**config.mk**
```make
export PLATFORM = asap7
export DESIGN_NAME = dsp_logic_arbiter
export DESIGN_NICKNAME = d
export VERILOG_FILES = /design/src/rtl/dsp_logic_pkg.sv /design/src/rtl/dsp_logic_unit.sv /design/src/rtl/dsp_logic_arbiter.sv
export SDC_FILE = /design/constraint.sdc
export NUM_CORES = 1
export LEC_CHECK = 0
export BUFFER_PORTS_ARGS = -buffer_cell BUFx2_ASAP7_75t_R
export CAP_MARGIN = 25
export CELL_PAD_IN_SITES_DETAIL_PLACEMENT = 1
export CELL_PAD_IN_SITES_GLOBAL_PLACEMENT = 1
export CORE_ASPECT_RATIO = 0.7
export CORE_UTILIZATION = 35
export CORNER = BC
export DETAILED_ROUTE_END_ITERATION = 8
export PLACE_DENSITY_LB_ADDON = 0.1
export SLEW_MARGIN = 40
export SYNTH_ARGS = -nofsm -noshare
export SYNTH_HDL_FRONTEND = slang
export SYNTH_SLANG_ARGS = --single-unit
```
**constraint.sdc**
```tcl
# times in ps, capacitances in fF
create_clock -name clock -period 430 [get_ports clock]
set_input_delay 129 -clock clock [delete_from_list [all_inputs] [get_ports clock]]
set_output_delay 129 -clock clock [all_outputs]
set_load 2 [all_outputs]
```
**src/rtl/dsp_logic_pkg.sv**
```systemverilog
// Shared definitions for the DSP logic-unit arbiter slice.
// Provides the bitwise opcode encoding, the opcode field width and a helper
// that sizes requester tags from the requester count.
package dsp_logic_pkg;

  typedef enum logic [1:0] {
    OP_AND  = 2'b00,
    OP_OR   = 2'b01,
    OP_XOR  = 2'b10,
    OP_XNOR = 2'b11
  } op_e;

  localparam int unsigned OP_W = 2;

  // Bits needed to hold a requester index (never less than one).
  function automatic int unsigned tag_width(input int unsigned n);
    int unsigned w;
    w = 1;
    while ((32'd1 << w) < n) w = w + 1;
    return w;
  endfunction

endpackage

```
**src/rtl/dsp_logic_unit.sv**
```systemverilog
// Pipelined bitwise logic datapath, mapped onto one DSP logic-mode slice.
// The result is formed at the input and carried through LATENCY register
// stages together with a valid bit and the requester tag.
// Ports:
//   clock, reset           rising-edge clock, synchronous active-high reset
//   in_valid/op/a/b/tag    operation issued this cycle
//   out_valid/y/tag        final-stage result; out_y is zero when not valid
module dsp_logic_unit
  import dsp_logic_pkg::*;
#(
  parameter int unsigned WIDTH   = 8,
  parameter int unsigned LATENCY = 2,
  parameter int unsigned TAG_W   = 2
) (
  input  logic             clock,
  input  logic             reset,
  input  logic             in_valid,
  input  logic [OP_W-1:0]  in_op,
  input  logic [WIDTH-1:0] in_a,
  input  logic [WIDTH-1:0] in_b,
  input  logic [TAG_W-1:0] in_tag,
  output logic             out_valid,
  output logic [WIDTH-1:0] out_y,
  output logic [TAG_W-1:0] out_tag
);

  logic [WIDTH-1:0]   result;
  logic [LATENCY-1:0] vld_q;
  logic [WIDTH-1:0]   y_q   [LATENCY];
  logic [TAG_W-1:0]   tag_q [LATENCY];

  always_comb begin
    result = '0;
    unique case (op_e'(in_op))
      OP_AND:  result = in_a & in_b;
      OP_OR:   result = in_a | in_b;
      OP_XOR:  result = in_a ^ in_b;
      OP_XNOR: result = ~(in_a ^ in_b);
    endcase
  end

  // Data is zeroed on idle slots so the output needs no extra gating.
  always_ff @(posedge clock) begin
    if (reset) begin
      vld_q <= '0;
      for (int unsigned i = 0; i < LATENCY; i++) begin
        y_q[i]   <= '0;
        tag_q[i] <= '0;
      end
    end else begin
      vld_q[0] <= in_valid;
      y_q[0]   <= in_valid ? result : '0;
      tag_q[0] <= in_tag;
      for (int unsigned i = 1; i < LATENCY; i++) begin
        vld_q[i] <= vld_q[i-1];
        y_q[i]   <= y_q[i-1];
        tag_q[i] <= tag_q[i-1];
      end
    end
  end

  assign out_valid = vld_q[LATENCY-1];
  assign out_y     = y_q[LATENCY-1];
  assign out_tag   = tag_q[LATENCY-1];

endmodule

```
**src/rtl/dsp_logic_arbiter.sv**
```systemverilog
// Round-robin arbiter sharing one pipelined DSP logic unit among NUM_REQ
// requesters. One grant per cycle; the result returns to the owner exactly
// LATENCY cycles after acceptance as a one-cycle strobe.
// Ports:
//   clock, reset   rising-edge clock, synchronous active-high reset
//   req_valid      per-requester request present
//   req_ready      one-hot grant (combinational from req_valid and pointer)
//   req_op/a/b     per-requester opcode and operands, packed by index
//   rsp_valid      one-hot result strobe
//   rsp_y          result, zero when no rsp_valid bit is set
module dsp_logic_arbiter
  import dsp_logic_pkg::*;
#(
  parameter int unsigned NUM_REQ = 4,
  parameter int unsigned WIDTH   = 8,
  parameter int unsigned LATENCY = 2
) (
  input  logic                     clock,
  input  logic                     reset,
  input  logic [NUM_REQ-1:0]       req_valid,
  output logic [NUM_REQ-1:0]       req_ready,
  input  logic [OP_W*NUM_REQ-1:0]  req_op,
  input  logic [WIDTH*NUM_REQ-1:0] req_a,
  input  logic [WIDTH*NUM_REQ-1:0] req_b,
  output logic [NUM_REQ-1:0]       rsp_valid,
  output logic [WIDTH-1:0]         rsp_y
);

  localparam int unsigned TAG_W = tag_width(NUM_REQ);

  logic [TAG_W-1:0] ptr;
  logic [TAG_W-1:0] winner;
  logic             found;
  logic             grant;
  int unsigned      idx;

  logic             u_valid;
  logic [WIDTH-1:0] u_y;
  logic [TAG_W-1:0] u_tag;

  // Search ptr, ptr+1, ... modulo NUM_REQ; first set request wins.
  always_comb begin
    found  = 1'b0;
    winner = '0;
    idx    = 0;
    for (int unsigned off = 0; off < NUM_REQ; off++) begin
      idx = 32'(ptr) + off;
      if (idx >= NUM_REQ) idx = idx - NUM_REQ;
      if (!found && req_valid[idx[TAG_W-1:0]]) begin
        found  = 1'b1;
        winner = idx[TAG_W-1:0];
      end
    end
  end

  assign grant     = found & ~reset;
  assign req_ready = grant ? (NUM_REQ'(1) << winner) : '0;

  always_ff @(posedge clock) begin
    if (reset) begin
      ptr <= '0;
    end else if (grant) begin
      if (winner == TAG_W'(NUM_REQ - 1)) ptr <= '0;
      else                               ptr <= winner + 1'b1;
    end
  end

  dsp_logic_unit #(
    .WIDTH   (WIDTH),
    .LATENCY (LATENCY),
    .TAG_W   (TAG_W)
  ) u_unit (
    .clock     (clock),
    .reset     (reset),
    .in_valid  (grant),
    .in_op     (req_op[int'(winner)*OP_W +: OP_W]),
    .in_a      (req_a[int'(winner)*WIDTH +: WIDTH]),
    .in_b      (req_b[int'(winner)*WIDTH +: WIDTH]),
    .in_tag    (winner),
    .out_valid (u_valid),
    .out_y     (u_y),
    .out_tag   (u_tag)
  );

  always_comb begin
    rsp_valid = '0;
    if (u_valid) rsp_valid[u_tag] = 1'b1;
  end

  assign rsp_y = u_y;

endmodule

```
==> flow_summary.toml, run 1 <==
[final_layout]
commonest_cells_after_routing_fill_and_taps_aside = "BUFx2, INVx1, OR3x1"
layout.nets = 479
ff_latch_area_um2 = 7.00
nFillCells = 694
n_antenna_cell = 0
final_common_cell = "BUFx2"
fin_cells = 458
multiInputGateArea_um2 = 20.3
share_of_cells_above_drive_strength_1_pct = 38.5
design_area_um2 = 40.6
area_delta_synth_final_pct = 22.1
layout.core_utilization_pct = 44.7

[cts]
cts_hold_buf = 0
ctsResizeCount = 0
cts.sinks = 24
maximum_buffer_depth_of_the_clock_tree = 2
clk_latency_ps = 40
cts-buffers-inserted = 3
cts_tree = "done"
htree_num_levels = 1
clk_pin_slew_worst_paths_ps = 19
postCtsSetupBuffers = 0
cts_root_buffer = "BUFx4"

[place]
detailed_place.area_um2 = 40.2
place_worst_setup_slack_ps = 39.6
dp_wirelength_um = 664
place_inst = 454
place_congestion = 0.528
buffer_ports.inserted = 93

[hold_path]
holdCritPathClass = "reg2reg"
worstHoldEndpoint = "u_unit.tag_q[0][3]$_SDFF_PP0_"
timing.hold.worst.start = "u_unit.tag_q[0][1]$_SDFF_PP0_"
min_delay_path_depth = 1

[timing]
tightest_slew_ps = 102
hold_violations = 0
finalWorstPathRequiredPeriod_ps = 388
rsz0062_at_grt = "no"
achievable-frequency_ghz = 2.57
finalHoldWorstSlack_ps = 30.7
setup_viol = 0
timing.final.crit_share_pct = 90.3
drv_slew = 0
tns_ps = 0
finalWorstSetupSlack_ps = 41.6
worst_skew_ps = 1.95
relSlewSlack_pct = 68.3

[critical_path]
r2r_setup_slack_ps = 132
timing.setup.critical_path_class = "in2out"
highest_fanout_seen_on_the_critical_path = 9
timing.critical_path.slowest_cell_delay_ps = 43
r2r_start = "ptr[0]$_SDFFE_PP0P_"
timing.critical_path.from_type = "input pin"
worstPathRequired_ps = 301
worstSetupEndpointType = "output port"
critical_path_arrival_ps = 259
cp-startpoint = "req_valid[2]"
worst_path_most_repeated_cell = "BUFx2"
crit-reg2reg-capture = "u_unit.y_q[0][3]$_SDFF_PP0_"
timing.reg2reg.worst_path_depth = 10
cp_slowest_cell = "AO221x1"
path_cells = "BUFx2 -> AND2x2 -> OA21x2 -> AO221x1 -> AND3x1 -> BUFx2"

[global_route]
global_route.usage.total_pct = 7.26
grt_pass1_wl_um = 1310
largest_net_degree_at_the_start_of_global_routing = 39
grt_pass1_vias = 2993
globalRouteOverflowTotal = 0

[routing]
avgViaCountPerCell = 6.32
totalWireLength_um = 803
wire_per_inst_um = 1.75
detailedRoute.firstPassIterationCount = 2
residual_drc = 0
vias = 2896
antenna_left = 0
dr.first_iter.drc_count = 30

[pwr]
peakVddDrop_mv = 2.71
cellPowerDensity_mw_per_mm2 = 13200
total_switching_power_uw = 213
leakagePower_nw = 25.2
p_sw_share_pct = 39.9
p_clk_share_pct = 9.1
cellInternalPower_uw = 321
finalPower_uw = 535
sequentialPowerShare_pct = 24.6
share_comb_of_total_power_pct = 66.3

[yosys]
synth-seq-cells = 24
avgSynthCellArea_um2 = 0.103
ys_seq_area_share_pct = 21.0
synth_area_um2 = 33.3
synth_cells = 322
synth.net_count = 400
ys.warnings.count = 1
synthDistinctLibCells = 31

[floorplanning]
die-width_um = 13.7
coreArea_um2 = 90.9
row_count = 29
floorplan_die_height_um = 10.2
floorplan.die_area_um2 = 139
start_util_pct = 36.6
io_pins = 94

[status]
run_status = "finished, final reports clean"

[job]
timing.max_cap.violations = 0
## cells by family after synthesis
kind of cell    synth area share, %
simple gates                   33.4
xor+xnor                       4.52
fa+ha+maj                      2.76
compound gates                 20.3
flops                          21.0
buf+inv                        17.9
## worst max-delay path: cells and delay by family
family | cells | cell delay [ps]
compound gates | 2 | 61
buf+inv | 2 | 30
simple gates | 2 | 37
## Yosys cell counts (all sizes together)
master / number / share of area [%]
DFFHQN: 24 / 21
OR3: 56 / 15
INV: 74 / 9.7
AND2: 4 / 1.1
OA31: 1 / 0.66
AND4: 11 / 3.4
BUF: 31 / 8.2
XNOR2: 8 / 4.0
AND3: 12 / 3.2
AO221: 1 / 0.44
MAJ: 7 / 2.8
AO211: 1 / 0.70
OAI22: 1 / 0.44
NAND2: 25 / 6.6
OAI21: 7 / 2.5
OA21: 1 / 0.31
OA211: 16 / 5.6
AO21: 4 / 1.1
AOI21: 11 / 3.9
OA222: 7 / 3.7
OR4: 1 / 0.31
NOR2: 13 / 3.4
OR2: 3 / 0.79
AOI211: 1 / 0.53
XOR2: 1 / 0.53
AOI221: 1 / 0.61
## sequential cells by signal (all words and copies together) (netlist names)
| signal | flops |
|---|---|
| u_unit.vld_q | 2 |
| ptr | 2 |
| u_unit.tag_q | 4 |
| u_unit.y_q | 16 |
## power groups by stage
| stage | clock network (mW) | logic (mW) | registers (mW) |
|---|---|---|---|
| floorplan | 0 | 0.323 | 0.134 |
| CTS | 0.0495 | 0.356 | 0.132 |
| detailed placement | 0 | 0.355 | 0.135 |
| global placement | 0 | 0.352 | 0.135 |
| finish | 0.0488 | 0.354 | 0.132 |
| global route | 0.0512 | 0.371 | 0.133 |
## area by class of cell
type                       instances  area share (%)
sequential                        24            17.2
multi-input combinational        193            50.0
inverter                          74            7.97
tap                               58            4.17
clock buffer                       4            1.04
timing repair buffer             105            19.6
## metal layers
| layer | global-route usage [%] | up-vias | routed length (um) |
|---|---|---|---|
| M1 | - | 1204 | - |
| M2 | 15.7 | 1489 | 320 |
| M3 | 14.2 | 148 | 358 |
| M4 | 2.99 | 55 | 74 |
| M5 | 2.60 | 0 | 48 |
| M6 | 0 | 0 | 0 |
| M7 | 0 | - | 0 |
## worst max path at each step
stage,endpoint,cells past startpoint
floorplan,req_ready[1],6
CTS,req_ready[0],6
global placement,u_unit.y_q[0][2]$_SDFF_PP0_,10
detailed placement,u_unit.y_q[0][7]$_SDFF_PP0_,11
finish,req_ready[0],6
global route,req_ready[2],6
No activity file was read; power rests on OpenSTA's default activity.
==> run 2, diff against run 1 <==
--- a/config.mk
+++ b/config.mk
@@ -13,7 +13,7 @@
 export CORE_UTILIZATION = 35
 export CORNER = BC
 export DETAILED_ROUTE_END_ITERATION = 8
-export PLACE_DENSITY_LB_ADDON = 0.1
+export PLACE_DENSITY = 0.8
 export SLEW_MARGIN = 40
 export SYNTH_ARGS = -nofsm -noshare
 export SYNTH_HDL_FRONTEND = slang
==> run 2 against run 1 <==
Against the previous run: fmax is essentially flat; hold slack gained 0.47 ps; global-route usage shrank 0.43 points; setup slack gained 0.35 ps; design area shrank 0.40%; die area is the same; critical path type unchanged; largest cell class unchanged; largest power group unchanged.
==> flow_summary.toml, run 2 (synthesis gave the netlist of run 1 again) <==
[pwr]
p_sw_share_pct = 40.0
cellInternalPower_uw = 315
leakagePower_nw = 25.1
sequentialPowerShare_pct = 25.0
peakVddDrop_mv = 2.57
share_comb_of_total_power_pct = 66.6
total_switching_power_uw = 211
cellPowerDensity_mw_per_mm2 = 13000
p_clk_share_pct = 8.5

[cts]
cts_hold_buf = 0
maximum_buffer_depth_of_the_clock_tree = 2
cts-buffers-inserted = 3
postCtsSetupBuffers = 0
ctsResizeCount = 0
cts.sinks = 24
cts_root_buffer = "BUFx4"
htree_num_levels = 1
clk_pin_slew_worst_paths_ps = 19
clk_latency_ps = 40
cts_tree = "done"

[final_layout]
commonest_cells_after_routing_fill_and_taps_aside = "BUFx2, INVx1, OR3x1"
biggestRegsByFlops = "u_unit.y_q x16, u_unit.tag_q x4"
layout.nets = 477
max_flop_register = "u_unit.y_q"
n_antenna_cell = 0
nFillCells = 703
final_common_cell = "BUFx2"
largest_register_ff_count = 16
design_area_um2 = 40.4
layout.core_utilization_pct = 44.5
share_of_cells_above_drive_strength_1_pct = 38.2
area_delta_synth_final_pct = 21.6

[global_route]
grt_pass1_vias = 2744
largest_net_degree_at_the_start_of_global_routing = 45
grt_pass1_wl_um = 1240
globalRouteOverflowTotal = 0
global_route.usage.total_pct = 6.84

[timing]
achievable-frequency_ghz = 2.58
hold_violations = 0
drv_slew = 0
rsz0062_at_grt = "no"
tightest_slew_ps = 79.8
relSlewSlack_pct = 75.1
timing.final.crit_share_pct = 90.2
finalWorstPathRequiredPeriod_ps = 388
setup_viol = 0
worst_skew_ps = 1.50
tns_ps = 0

[floorplanning]
io_pins = 94
die-width_um = 13.7
floorplan_die_height_um = 10.2
start_util_pct = 36.6
row_count = 29
coreArea_um2 = 90.9
floorplan.die_area_um2 = 139

[job]
timing.max_cap.violations = 0

[routing]
dr.first_iter.drc_count = 37
wire_per_inst_um = 1.70
antenna_left = 0
detailedRoute.firstPassIterationCount = 2
residual_drc = 0
totalWireLength_um = 775
vias = 2812
avgViaCountPerCell = 6.17

[critical_path]
timing.critical_path.from_type = "input pin"
critical_path_arrival_ps = 259
highest_fanout_seen_on_the_critical_path = 10
worstPathRequired_ps = 301
worstSetupEndpointType = "output port"
timing.setup.critical_path_class = "in2out"

[hold_path]
holdCritPathClass = "reg2reg"

[status]
run_status = "finished, final reports clean"

[place]
dp_wirelength_um = 657
place_congestion = 0.548
buffer_ports.inserted = 93
detailed_place.area_um2 = 40.1
[run 2: changes by cell type in the layout (fill, tap and decap cells not counted), sizes merged]
cell,before,now
BUF,109,106
INV,74,75
[run 2: power by group through the flow]
stage               logic, mW  clock network, mW  registers (mW)
floorplan               0.323                  0           0.134
global placement        0.346                  0           0.135
detailed placement      0.352                  0           0.135
CTS                     0.352             0.0452           0.131
global route            0.366             0.0473           0.132
finish                  0.350             0.0445           0.131
[run 2: worst paths after layout]
path	startpoint	endpoint	slack (ps)	depth (start not counted)
setup / recovery	req_valid[0]	req_ready[2]	42	6
hold / removal	u_unit.tag_q[0][1]$_SDFF_PP0_	u_unit.tag_q[0][3]$_SDFF_PP0_	31	1
setup reg to reg	ptr[1]$_SDFFE_PP0P_	u_unit.y_q[0][2]$_SDFF_PP0_	138	9
hold reg to reg	u_unit.tag_q[0][1]$_SDFF_PP0_	u_unit.tag_q[0][3]$_SDFF_PP0_	31	1
[run 2: worst max-delay path, cell delays in order]
cell	delay, ps
BUFx2	15
AND2x2	16
AO21x1	18
AO221x1	41
AND3x1	22
BUFx2	16
[run 2: layer usage]
| layer | wire length (um) | up-vias | part of all wire (%) | global-route usage (%) |
|---|---|---|---|---|
| M1 | - | 1203 | - | - |
| M2 | 326 | 1395 | 42 | 15.9 |
| M3 | 302 | 177 | 39 | 11.8 |
| M4 | 119 | 37 | 15 | 4.31 |
| M5 | 26 | 0 | 3.4 | 1.57 |
| M6 | 0 | 0 | 0 | 0 |
| M7 | 0 | - | 0 | 0 |
[run 2: layout make-up]
type / instances / area, um^2 / share of cell area [%]
Inverter: 74 / 3.24 / 8.01
Multi-Input combinational cell: 193 / 20.3 / 50.2
Sequential cell: 24 / 7.00 / 17.3
Tap cell: 58 / 1.69 / 4.18
Clock buffer: 3 / 0.306 / 0.757
Timing Repair Buffer: 103 / 7.83 / 19.4
Clock inverter: 1 / 0.0729 / 0.180
[run 2: stage by stage]
step / worst slack, ps / hold WS, ps / power, mW / std cells
final: 42.0 / 31.2 / 0.526 / 456
after CTS: 43.5 / 31.5 / 0.529 / 456
after detailed placement: 42.8 / 31.5 / 0.487 / 452
after global placement: 46.8 / 30.3 / 0.481 / 452
after floorplan: 41.8 / 29.9 / 0.457 / 322
after global routing: 39.6 / 32.2 / 0.545 / 456
